### src/rtl/serial_addsub_core_pkg.sv
// Shared types and constants for the bit-serial add/subtract engine.
// Optional zero flag is enabled by defining SERIAL_ADDSUB_ZERO_FLAG_EN.
package addsub_pkg;

  localparam int DEFAULT_WIDTH = 4;

  typedef enum logic [1:0] {
    IDLE  = 2'd0,
    SHIFT = 2'd1,
    DONE  = 2'd2
  } state_t;

  // Width of a counter able to index every bit of a w-bit operand.
  function automatic int cnt_width(input int w);
    int r;
    r = 1;
    for (int i = 1; i < 32; i++) begin
      if ((1 << r) < w) r = r + 1;
    end
    return r;
  endfunction

endpackage

### src/rtl/serial_addsub_core_if.sv
// Operand/result bundle between the operand inverter side and the serial engine.
// Carries the zero flag only when SERIAL_ADDSUB_ZERO_FLAG_EN is defined.
interface serial_addsub_core_if
  import addsub_pkg::*;
#(
  parameter int WIDTH = DEFAULT_WIDTH
);
  // Handshake: start is accepted on a rising edge only while busy=0 (IDLE or
  // the DONE cycle); a, invb and d are captured on that edge and may change
  // afterwards. done is a one-cycle pulse marking sum/cout/ovf as freshly valid.
  logic             start;
  logic [WIDTH-1:0] a;
  logic [WIDTH-1:0] invb;
  logic             d;
  logic             busy;
  logic             done;
  logic [WIDTH-1:0] sum;
  logic             cout;
  logic             ovf;
`ifdef SERIAL_ADDSUB_ZERO_FLAG_EN
  logic             zero;

  modport master (output start, a, invb, d,
                  input  busy, done, sum, cout, ovf, zero);
  modport slave  (input  start, a, invb, d,
                  output busy, done, sum, cout, ovf, zero);
`else
  modport master (output start, a, invb, d,
                  input  busy, done, sum, cout, ovf);
  modport slave  (input  start, a, invb, d,
                  output busy, done, sum, cout, ovf);
`endif

endinterface

### src/rtl/serial_addsub_core_full_adder_bit.sv
// One-bit combinational full adder used for each serial step.
module full_adder_bit (
  input  logic a,
  input  logic b,
  input  logic ci,
  output logic s,
  output logic co
);

  assign s  = a ^ b ^ ci;
  assign co = (a & b) | (a & ci) | (b & ci);

endmodule

### src/rtl/serial_addsub_core.sv
// Bit-serial add/subtract engine: one bit per clock, LSB first, d is carry-in.
// Define SERIAL_ADDSUB_ZERO_FLAG_EN to add the result-is-zero flag.
module serial_addsub_core
  import addsub_pkg::*;
#(
  parameter int WIDTH = DEFAULT_WIDTH,
  parameter int CNT_W = cnt_width(WIDTH)
) (
  input  logic                  clk,
  input  logic                  rst,
  serial_addsub_core_if.slave   bus,
  output state_t                dbg_state
);

  localparam logic [CNT_W-1:0] LAST = CNT_W'(WIDTH - 1);

  state_t           state_q, state_d;
  logic [WIDTH-1:0] a_sr, b_sr;
  logic [WIDTH-2:0] r_sr;
  logic [CNT_W-1:0] cnt_q;
  logic             carry_q;
  logic [WIDTH-1:0] sum_q;
  logic             cout_q, ovf_q;
  logic             load, step, last_step;
  logic             busy_c, done_c;
  logic             fa_s, fa_c;

  full_adder_bit u_fa (
    .a  (a_sr[0]),
    .b  (b_sr[0]),
    .ci (carry_q),
    .s  (fa_s),
    .co (fa_c)
  );

  always_ff @(posedge clk or posedge rst) begin
    if (rst) state_q <= IDLE;
    else     state_q <= state_d;
  end

  always_comb begin
    state_d = state_q;
    load    = 1'b0;
    step    = 1'b0;
    busy_c  = 1'b0;
    done_c  = 1'b0;
    case (state_q)
      IDLE: begin
        if (bus.start) begin
          load    = 1'b1;
          state_d = SHIFT;
        end
      end
      SHIFT: begin
        busy_c = 1'b1;
        step   = 1'b1;
        if (cnt_q == LAST) state_d = DONE;
      end
      DONE: begin
        done_c = 1'b1;
        // A start seen in the DONE cycle chains straight into the next operation.
        if (bus.start) begin
          load    = 1'b1;
          state_d = SHIFT;
        end else begin
          state_d = IDLE;
        end
      end
      default: state_d = IDLE;
    endcase
  end

  assign last_step = step && (cnt_q == LAST);

`ifdef SERIAL_ADDSUB_ZERO_FLAG_EN
  logic zero_q;
`endif

  always_ff @(posedge clk or posedge rst) begin
    if (rst) begin
      a_sr    <= '0;
      b_sr    <= '0;
      r_sr    <= '0;
      cnt_q   <= '0;
      carry_q <= 1'b0;
      sum_q   <= '0;
      cout_q  <= 1'b0;
      ovf_q   <= 1'b0;
`ifdef SERIAL_ADDSUB_ZERO_FLAG_EN
      zero_q  <= 1'b0;
`endif
    end else if (load) begin
      a_sr    <= bus.a;
      b_sr    <= bus.invb;
      carry_q <= bus.d;
      cnt_q   <= '0;
    end else if (step) begin
      a_sr    <= a_sr >> 1;
      b_sr    <= b_sr >> 1;
      carry_q <= fa_c;
      r_sr    <= (WIDTH-1)'({fa_s, r_sr} >> 1);
      cnt_q   <= cnt_q + CNT_W'(1);
      // On the MSB step carry_q is the carry into the MSB, giving signed overflow.
      if (last_step) begin
        sum_q  <= {fa_s, r_sr};
        cout_q <= fa_c;
        ovf_q  <= carry_q ^ fa_c;
`ifdef SERIAL_ADDSUB_ZERO_FLAG_EN
        zero_q <= ({fa_s, r_sr} == '0);
`endif
      end
    end
  end

  assign bus.busy  = busy_c;
  assign bus.done  = done_c;
  assign bus.sum   = sum_q;
  assign bus.cout  = cout_q;
  assign bus.ovf   = ovf_q;
`ifdef SERIAL_ADDSUB_ZERO_FLAG_EN
  assign bus.zero  = zero_q;
`endif
  assign dbg_state = state_q;

endmodule

### src/flat_wrapper.sv
// flat-port wrapper written by rule: the top's interface ports become plain ports
module serial_addsub_core_flat import addsub_pkg::*;
#(
  parameter int WIDTH = DEFAULT_WIDTH,
  parameter int CNT_W = cnt_width(WIDTH)
)
  (clk, rst, dbg_state, bus_start, bus_a, bus_invb, bus_d, bus_busy, bus_done, bus_sum, bus_cout, bus_ovf);
  serial_addsub_core_if #(.WIDTH(WIDTH)) bus_i ();
  input  logic clk;
  input  logic rst;
  output state_t dbg_state;
  input wire logic [$bits(bus_i.start)-1:0] bus_start;
  input wire logic [$bits(bus_i.a)-1:0] bus_a;
  input wire logic [$bits(bus_i.invb)-1:0] bus_invb;
  input wire logic [$bits(bus_i.d)-1:0] bus_d;
  output wire logic [$bits(bus_i.busy)-1:0] bus_busy;
  output wire logic [$bits(bus_i.done)-1:0] bus_done;
  output wire logic [$bits(bus_i.sum)-1:0] bus_sum;
  output wire logic [$bits(bus_i.cout)-1:0] bus_cout;
  output wire logic [$bits(bus_i.ovf)-1:0] bus_ovf;
  assign bus_i.start = bus_start;
  assign bus_i.a = bus_a;
  assign bus_i.invb = bus_invb;
  assign bus_i.d = bus_d;
  assign bus_busy = bus_i.busy;
  assign bus_done = bus_i.done;
  assign bus_sum = bus_i.sum;
  assign bus_cout = bus_i.cout;
  assign bus_ovf = bus_i.ovf;
  serial_addsub_core #(.WIDTH(WIDTH), .CNT_W(CNT_W)) u_core (.clk(clk), .rst(rst), .bus(bus_i), .dbg_state(dbg_state));
endmodule
### config.mk
export PLATFORM = ihp-sg13g2
export DESIGN_NAME = serial_addsub_core_flat
export DESIGN_NICKNAME = d
export VERILOG_FILES = /design/src/rtl/serial_addsub_core_pkg.sv /design/src/rtl/serial_addsub_core_if.sv /design/src/rtl/serial_addsub_core_full_adder_bit.sv /design/src/rtl/serial_addsub_core.sv /design/src/flat_wrapper.sv
export SDC_FILE = /design/constraint.sdc
export NUM_CORES = 1
export LEC_CHECK = 0
export BUFFER_PORTS_ARGS = -buffer_cell sg13g2_buf_2
export CORE_UTILIZATION = 47
export DETAILED_ROUTE_END_ITERATION = 10
export GPL_TIMING_DRIVEN = 0
export PLACE_DENSITY_LB_ADDON = 0.05
export SYNTH_ARGS = -nofsm -noshare
export SYNTH_HDL_FRONTEND = slang
export SYNTH_HIERARCHICAL = 1
export SYNTH_SLANG_ARGS = --single-unit
### constraint.sdc
create_clock -name clk -period 0.8 [get_ports clk]
set_input_delay 0.04 -clock clk [delete_from_list [all_inputs] [get_ports clk]]
set_output_delay 0.04 -clock clk [all_outputs]
set_load 0.01 [all_outputs]
==> summary.md, run 1 <==
| Metric | Value |
|---|---|
| Period minus WS final | 819 ps |
| Remaining routing DRC violations | 0 |
| Buf/Inv on CP | 1 |
| Slowest-stage cell, CP | dfrbpq_2 |
| Max Cap Viol | 0 |
| Unique masters post-synth | 20 |
| RR Startpoint | u_core/cnt_q[0] |
| Max rail drop VDD | roughly 13000 µV |
| Chip Width | 97.8 µm |
| LEAKAGE | 105 nW |
| Detailed-route via count | 773 |
| Switching share of power | 25.4% |
| I/O Buffers | 21 |
| Crit path DAT | 900 ps |
| Sink Count | 22 |
| Hold slack | 34.2 ps |
| Detailed Place HPWL | 2.23 mm |
| Area grow syn2layout | 24.8% |
| Final worst slack | -19.5 ps |
| Yosys warning count | 5 |
| Internal power | 0.00336 W |
| Commonest non-fill, non-tap cells in the layout | 27 x buf_2, 18 x dfrbpq_1, 17 x buf_1 |
| Clock Power Share | 8.5% |
| Vias in the first global route | 800 |
| Post-Syn Nets | around 100 |
| Critical Path Sink Type | flip-flop |
| H-tree Lvls | 2 |
| Filler cell count | 208 |
| Max-fanout violation count | 0 |
| Final setup violation count | 2 |
| Worst skew pair latency | 200 ps |
| Unrepaired setup endpoints after global routing | yes |
| Vias/cell | 5.56 |
| Syn Inst Count | 92 |
| Family with the most delay on the worst path | simple AND/OR/NAND/NOR gates |
| Tot Pwr | 0.00450 W |
| CTS tree | built |
| Hold Vio Cnt, Final | 0 |
| Clk slew on worst S/H paths | roughly 70 ps |
| Status | finished with violations |
| First-pass GRT wire length | 5.17 mm |
| Req. time, crit path | 880 ps |
| Switch Pwr | 0.00114 W |
| Setup crit end | u_core/bus.sum[3] |
| CP Class | reg -> reg |
| Period utilization | 102% |
| Failing checks | negative setup slack |
| Nets | 150 |
| CTS Buffer Depth | 2 |
| Antenna violations before repair | 0 |
| DRT Pass-1 Iters | 6 |
| DR WL/cell | ~23 µm |
| Antenna violation net count after detailed routing | 0 |
| Reg-to-reg slack, setup | -20 ps |
| Startpoint Class | flip-flop |
| Top-level port count | 22 |
| CP max stage delay | 210 ps |
| Fmax | 1220 MHz |
| CTS root buffer | buf_2 |
| Cell Rows | 16 |
| N_taps | 0 |
| WP depth | 4 |
| Share of total power in combinational logic | between 30% and 40% |
| Routed WL | 3.16 mm |
| R2R Path End | u_core/bus.sum[3] |
| Fin. max-slew vios | 0 |
| Syn Area/Cell | 20.2 µm² |
| Seq/Total Area, Yosys | between 50% and 60% |
| Hold/Removal Path Class | in -> reg |
| Total global routing overflow | 0 |
| Worst-path fanout max | 7 |
| Relative slew slack | 88.2% |
| Num CTS Buffers | 5 |
| Die height | about 98 µm |
| Critical path cell sequence | nor2b_2 -> and3_1 -> buf_8 -> mux2_1 |
| Crit path from | u_core/cnt_q[0] |
| Core Box Area | 3770 µm² |
| Post-synthesis register bit count | 22 |
| Slew @ Worst Pin | approximately 300 ps |
| Largest net degree at the start of global routing | 9 |
| R2R cell count | 4 |
| ANT cells | 0 |
| Area of the die | 9570 µm² |
| Final Skew | 5.09 ps |
| Power Density | 1950 nW/µm² |
| Initial drt markers | 52 |
| Post-Syn Area | 1850 µm² |
| Gpl congestion | around 0.45 |
| Share of layout cells above drive strength 1 | around 29% |
| Starting Density | between 40% and 50% |
| Sequential Power Share | between 50 and 60% |
| Total GRT Usage | 5.17% |
| Commonest non-fill, non-tap cell in the layout | buf_2 |
[state kept, by name, summed over array words and instances (netlist names)]
name,cells
u_core/bus.cout,1
u_core/cnt_q,2
u_core/carry_q,1
u_core/bus.sum,4
u_core/a_sr,4
u_core/b_sr,4
u_core/r_sr,3
u_core/bus.ovf,1
u_core/dbg_state,2
[worst reg2reg max path, stage delays in order, from the launching register on]
cell	delay [ps]
dfrbpq_2	210
nor2b_2	110
and3_1	130
buf_8	90
mux2_1	170
[per-layer routing]
layer / track usage, % / wire [µm] / vias up
Metal5: 0 / 0 / -
Metal4: 0 / 13 / 0
Metal3: 7.62 / 1270 / 6
Metal2: 13.9 / 1880 / 345
Metal1: - / - / 422
[logic make-up after synthesis]
family	after synthesis	share of synthesized area, %
buf+inv	13	7.44
mux	10	9.79
compound gates	24	12.8
flops	22	58.1
simple gates	20	9.49
xor+xnor	3	2.35
[cell usage after synthesis]
master,number,area (µm²)
a21o_1,1,12.7
a21oi_1,5,45.4
a21oi_2,1,14.5
a22oi_1,6,65.1
and3_1,1,12.7
buf_2,1,9.07
buf_4,1,14.5
buf_8,3,70.8
dfrbpq_1,22,1080
inv_1,8,43.5
mux2_1,10,181
nand2_1,2,14.5
nand2b_1,4,36.3
nand3_1,2,18.1
nor2_1,5,36.3
nor2b_1,5,45.4
nor2b_2,1,12.7
o21ai_1,11,99.8
xnor2_1,2,29.0
xor2_1,1,14.5
[metrics by stage]
step	utilization [%]	setup slack [ps]	TNS (ps)	cells	cell area (µm²)
2_1_floorplan	-	-0.726	-3.91	92	1860
3_3_place_gp	54.3	-44.0	-1070	113	2050
3_5_place_dp	55.6	-362	-4020	120	2100
4_1_cts	61.6	-48.3	-251	138	2330
5_1_grt	61.3	-48.1	-482	139	2310
6_report	61.3	-19.5	-20.9	139	2310
[area by class of cell]
| class | count | area (µm²) | area share (%) |
|---|---|---|---|
| Clock inverter | 2 | 10.9 | 0.471 |
| Clock buffer | 6 | 52.6 | 2.27 |
| Buffer | 3 | 56.2 | 2.43 |
| Inverter | 8 | 43.5 | 1.88 |
| Sequential cell | 22 | 1090 | 46.9 |
| Multi-Input combinational cell | 57 | 650 | 28.1 |
| Timing Repair Buffer | 41 | 415 | 18.0 |
[worst min-delay path by stage]
stage	startpoint	endpoint	slack, ps	cells past startpoint
CTS	bus_a[0]	u_core/a_sr[0]	30	3
detailed placement	bus_invb[3]	u_core/b_sr[3]	210	3
finish	bus_invb[1]	u_core/b_sr[1]	30	3
global route	bus_invb[2]	u_core/b_sr[2]	20	3
floorplan	bus_start	u_core/cnt_q[0]	120	1
global placement	bus_invb[3]	u_core/b_sr[3]	210	3
[what timing repair did]
action,4_1_cts,5_1_grt
endpoints found under the setup margin,22,18
pin swaps,2,5
endpoints found under the hold margin,1,0
setup buffers,11,4
hold buffers,1,0
gates resized for setup,16,3
gates cloned,0,0
[power groups by stage]
stage | Clock (W) | Sequential, W | Combinational [W]
3_5_place_dp | 0 | 0.00244 | 0.00137
5_1_grt | 0.000449 | 0.00247 | 0.00187
3_3_place_gp | 0 | 0.00242 | 0.00132
6_report | 0.000385 | 0.00242 | 0.00170
4_1_cts | 0.000391 | 0.00243 | 0.00168
2_1_floorplan | 0 | 0.00243 | 0.000970
Power figures use the tool's default switching activity.
==> run 2: changes to the inputs <==
--- a/config.mk
+++ b/config.mk
@@ -7,6 +7,7 @@
 export LEC_CHECK = 0
 export BUFFER_PORTS_ARGS = -buffer_cell sg13g2_buf_2
 export CORE_UTILIZATION = 47
+export CTS_BUF_LIST = sg13g2_buf_4 sg13g2_buf_8
 export DETAILED_ROUTE_END_ITERATION = 10
 export GPL_TIMING_DRIVEN = 0
 export PLACE_DENSITY_LB_ADDON = 0.05
==> summary.md, run 2 (synthesis gave the netlist of run 1 again) <==
| Metric | Value |
|---|---|
| Crit path from | u_core/cnt_q[0] |
| Initial drt markers | 25 |
| Worst skew pair latency | approximately 190 ps |
| Final instance area | 2310 µm² |
| LEAKAGE | 105 nW |
| Detailed-route via count | 793 |
| Crit path DAT | 870 ps |
| Total GRT Usage | 5.27% |
| Final Skew | 2.68 ps |
| I/O Buffers | 21 |
| Remaining routing DRC violations | 0 |
| Startpoint Class | flip-flop |
| Hold Vio Cnt, Final | 0 |
| Buf/Inv on CP | 1 |
| Sink Count | 22 |
| Critical Path Sink Type | flip-flop |
| Critical path cell sequence | nor2b_2 -> and3_1 -> buf_8 -> mux2_1 |
| R2R cell count | 4 |
| CTS Buffer Depth | 2 |
| DRT Pass-1 Iters | 4 |
| DR WL/cell | 22.8 µm |
| WL Metal3 | approximately 1.3 mm |
| Unrepaired setup endpoints after global routing | yes |
| Chip Width | 97.8 µm |
| Status | complete, no violations |
| Vias in the first global route | 815 |
| Max-fanout violation count | 0 |
| CP max stage delay | 200 ps |
| Area grow syn2layout | 24.7% |
| Post-cts hold buffer count | 0 |
| Share of layout cells above drive strength 1 | 28.8% |
| CTS tree | built |
| Fin. max-slew vios | 0 |
| Family with the most delay on the worst path | simple AND/OR/NAND/NOR gates |
| Fmax | 1260 MHz |
| Power Density | 1980 nW/µm² |
| Largest net degree at the start of global routing | 9 |
| Period utilization | 99.4% |
| Num CTS Buffers | 5 |
| CP Class | reg -> reg |
| RR Startpoint | u_core/cnt_q[0] |
| Commonest non-fill, non-tap cell in the layout | buf_2 |
| Metal2 Wirelength | 1.85 mm |
| Detailed Place HPWL | 2.23 mm |
| Die height | 97.8 µm |
| H-tree Lvls | 2 |
| Req. time, crit path | 870 ps |
| Post-Place Cells | 120 |
| Gpl congestion | 0.454 |
| Cell Rows | 16 |
| Clk slew on worst S/H paths | 40 ps |
| Commonest non-fill, non-tap cells in the layout | 22 x buf_2, 18 x buf_1, 17 x dfrbpq_1 |
| Top-level port count | 22 |
| Max rail drop VDD | 12700 µV |
| ANT cells | 0 |
| Antenna violations before repair | 0 |
| Hold path depth | 3 |
| Hold_sp | bus_invb[3] |
| WL Metal4 | ~15 µm |
| Period minus WS final | 795 ps |
| Final setup violation count | 0 |
| Total global routing overflow | 0 |
| Area of the die | 9570 µm² |
| Slowest-stage cell, CP | dfrbpq_2 |
| Tot Pwr | 0.00458 W |
| Area after DPL | 2100 µm² |
| Reg-to-reg slack, setup | 5 ps |
| First-pass GRT wire length | 5.21 mm |
| CTS root buffer | buf_4 |
| Slew @ Worst Pin | around 270 ps |
| Starting Density | roughly 49% |
| Hold/Removal Path Class | in -> reg |
| Routed WL | 3.16 mm |
| Relative slew slack | 89.1% |
| Core Box Area | ~3800 µm² |
| Setup TNS | 0 ps |
| Vias/cell | 5.71 |
| N_taps | 0 |
| Fin cells | ~140 |
| Max Cap Viol | 0 |
| Nets | 150 |
| WP depth | 4 |
| Worst-path fanout max | 7 |
| Antenna violation net count after detailed routing | 0 |
| Filler cell count | 208 |
[run 2: where the power goes]
part / switching (W) / internal (W)
logic: 0.000690 / 0.000972
clock network: 0.000241 / 0.000241
registers: 0.000213 / 0.00222
total: 0.00114 / 0.00343
[run 2: area by class of cell]
cell class | instances | area, µm² | area share, %
multi-input cells | 57 | 646 | 27.9
flip-flops and latches | 22 | 1090 | 47.0
plain buffers | 3 | 56.2 | 2.43
repair buffers | 41 | 390 | 16.9
clock inverters | 3 | 16.3 | 0.706
clock buffers | 5 | 72.6 | 3.14
inverters | 8 | 43.5 | 1.88
[run 2: stage by stage]
stage	hold slack [ps]	utilization (%)	worst slack [ps]
after global routing	0.838	61.3	-31.7
after floorplan	121	-	-0.726
final	4.02	61.3	4.85
after global placement	205	54.3	-44.0
after CTS	0.664	61.0	-40.6
after detailed placement	205	55.6	-362
[run 2: path summary, 6_finish.rpt]
| path | endpoint |
|---|---|
| max | u_core/bus.sum[3] |
| min | u_core/b_sr[3] |
| max reg2reg | u_core/bus.sum[3] |
| min reg2reg | u_core/b_sr[3] |
| max in group asynchronous | u_core/bus.sum[1] |
| min in group asynchronous | u_core/b_sr[2] |
[run 2: timing repair]
item | CTS | global route
pin swaps | 2 | 6
gates resized for setup | 14 | 3
setup buffers | 10 | 6
endpoints found under the setup margin | 22 | 19
[run 2: worst min-delay path, delay by kind of cell]
kind / cells / cell delay [ps]
buffers and inverters: 1 / 60
AND/OR/NAND/NOR: 1 / 30
AO/OA/AOI/OAI: 1 / 40
[run 2: per-layer routing]
layer,GRT usage (%),share of wire [%],up-vias
Metal5,0,0,-
Metal4,0,0.47,0
Metal3,7.70,41,8
Metal2,14.2,59,360
Metal1,-,-,425
==> run 3: changes to the inputs <==
--- a/config.mk
+++ b/config.mk
@@ -5,10 +5,11 @@
 export SDC_FILE = /design/constraint.sdc
 export NUM_CORES = 1
 export LEC_CHECK = 0
-export BUFFER_PORTS_ARGS = -buffer_cell sg13g2_buf_2
-export CORE_UTILIZATION = 47
+export CORE_AREA = 18 18 81 84
 export CTS_BUF_LIST = sg13g2_buf_4 sg13g2_buf_8
 export DETAILED_ROUTE_END_ITERATION = 10
+export DIE_AREA = 0 0 99 102
+export DONT_BUFFER_PORTS = 1
 export GPL_TIMING_DRIVEN = 0
 export PLACE_DENSITY_LB_ADDON = 0.05
 export SYNTH_ARGS = -nofsm -noshare
==> summary.md, run 3 (synthesis gave the netlist of run 1 again) <==
| Metric | Value |
|---|---|
| CTS Buffer Depth | 2 |
| Starting Density | a little under half |
| Final worst slack | -48.2 ps |
| DP Worst Slack | -427 ps |
| GR Util Metal4 | 0% |
| Die height | 102 µm |
| Detailed-route via count | between 700 and 800 |
| Startpoint Class | flip-flop |
| Num CTS Buffers | 5 |
| DR WL/cell | 24.7 µm |
| Fin cells | about 120 |
| Vias in the first global route | 736 |
| ANT cells | 0 |
| Sink Count | 22 |
| Gpl congestion | roughly 0.47 |
| Core Box Area | 4010 µm² |
| Post-Place Cells | 98 |
| Chip Width | 99 µm |
| CTS tree | built |
| Antenna violation net count after detailed routing | 0 |
| R2R cell count | 5 |
| Top-level port count | 22 |
| Metal3 Track Usage GR | under 10% |
| Total global routing overflow | 0 |
| Initial drt markers | 26 |
| Metal2 GRT Util | 11.6% |
| CP max stage delay | around 220 ps |
| Period utilization | 106% |
| Relative slew slack | between 90% and 100% |
| Critical path cell sequence | buf_8 -> nor2b_2 -> buf_8 -> buf_16 -> mux2_1 |
| Hold Vio Cnt, Final | 0 |
| Slew @ Worst Pin | approximately 230 ps |
| Req. time, crit path | 870 ps |
| Commonest non-fill, non-tap cell in the layout | dfrbpq_1 |
| Most frequent CP cell | buf_8 |
| Nets | 134 |
| Unrepaired setup endpoints after global routing | yes |
| Slowest-stage cell, CP | dfrbpq_2 |
| DRT Pass-1 Iters | 4 |
| CP Class | reg -> reg |
| LEAKAGE | 122 nW |
| Cell Rows | 17 |
| Family with the most delay on the worst path | buffers and inverters |
| Max Cap Viol | 0 |
| Detailed Place HPWL | 2.13 mm |
| Clk slew on worst S/H paths | 40 ps |
| Final setup violation count | 15 |
| Antenna violations before repair | 0 |
| WP depth | 5 |
| Max rail drop VDD | 7100 µV |
| Period minus WS final | 848 ps |
| Critical Path Sink Type | flip-flop |
| Remaining routing DRC violations | 0 |
| GR peak layer | Metal2 |
| I/O Buffers | 0 |
| Power Density | 1980 nW/µm² |
| Failing checks | negative setup slack |
| Share of layout cells above drive strength 1 | about a fifth |
| Final Skew | around 8 ps |
| Crit path DAT | 920 ps |
| Area of the die | 10100 µm² |
| Hold/Removal Path Class | in -> reg |
| Fin. max-slew vios | 0 |
| Total GRT Usage | 4.47% |
| First-pass GRT wire length | 4.80 mm |
| N_taps | 0 |
| Status | finished with violations |
| H-tree Lvls | 2 |
| Vias/cell | 5.76 |
| Commonest non-fill, non-tap cells in the layout | 19 x dfrbpq_1, 11 x inv_1, 11 x o21ai_1 |
| Worst-path fanout max | 8 |
| Buf/Inv on CP | 3 |
| CTS root buffer | buf_4 |
| Setup TNS | -509 ps |
| Max-fanout violation count | 0 |
| Hold path depth | 3 |
| Fmax | 1180 MHz |
| Area grow syn2layout | 24.7% |
| Hold slack | 2.69 ps |
| Worst skew pair latency | 190 ps |
| Largest net degree at the start of global routing | 9 |
| Routed WL | 3.04 mm |
-- run 3: cell count changes in the layout (fill, tap and decap cells not counted) --
cell / change
nor2b_2: +2
buf_1: -10
buf_2: -19
nor2b_1: -2
dfrbpq_1: +2
dlygate4sd3_1: +9
dfrbpq_2: -2
buf_8: +4
-- run 3: layer usage --
layer | wire [µm] | up-vias
Metal1 | - | 392
Metal2 | 1790 | 313
Metal3 | 1250 | 4
Metal4 | 7 | 0
Metal5 | 0 | -
-- run 3: per-stage QoR --
step,instance area [µm²],power (W),utilization [%]
floorplan,1860,0.00340,-
global placement,1860,0.00359,46.3
detailed placement,1900,0.00366,47.4
CTS,2290,0.00453,57.1
global route,2310,0.00482,57.6
finish,2310,0.00457,57.6
-- run 3: repair_timing --
item	4_1_cts	5_1_grt
pin swaps	2	9
endpoints found under the hold margin	9	0
hold buffers	9	0
resized for setup	14	7
setup buffers	5	5
endpoints found under the setup margin	23	22
-- run 3: layout make-up --
cell class / instances / area, µm²
multi-input combinational: 57 / 653
timing repair buffer: 23 / 325
clock inverter: 3 / 16.3
fill: 217 / 1700
sequential: 22 / 1080
buffer: 5 / 118
clock buffer: 5 / 72.6
inverter: 8 / 43.5
-- run 3: worst reg2reg max path, stage delays in order (launching register included) --
cell and delay (ps):
dfrbpq_2 220, buf_8 90, nor2b_2 120, buf_8 90, buf_16 70, mux2_1 140
-- run 3: power by group --
group          switching (W)  total, W  internal [W]
sequential          0.000270   0.00248       0.00221
clock               0.000244  0.000486      0.000242
combinational       0.000598   0.00160       0.00100
-- run 3: worst paths after layout --
path	end	from	slack, ps
max in group asynchronous	u_core/a_sr[3]	rst	480
worst min register to register	u_core/b_sr[1]	u_core/b_sr[1]	310
worst min-delay path	u_core/a_sr[3]	bus_start	3
worst max register to register	u_core/r_sr[2]	u_core/dbg_state[0]	-50
min in group asynchronous	u_core/r_sr[1]	rst	210
worst max-delay path	u_core/r_sr[2]	u_core/dbg_state[0]	-50
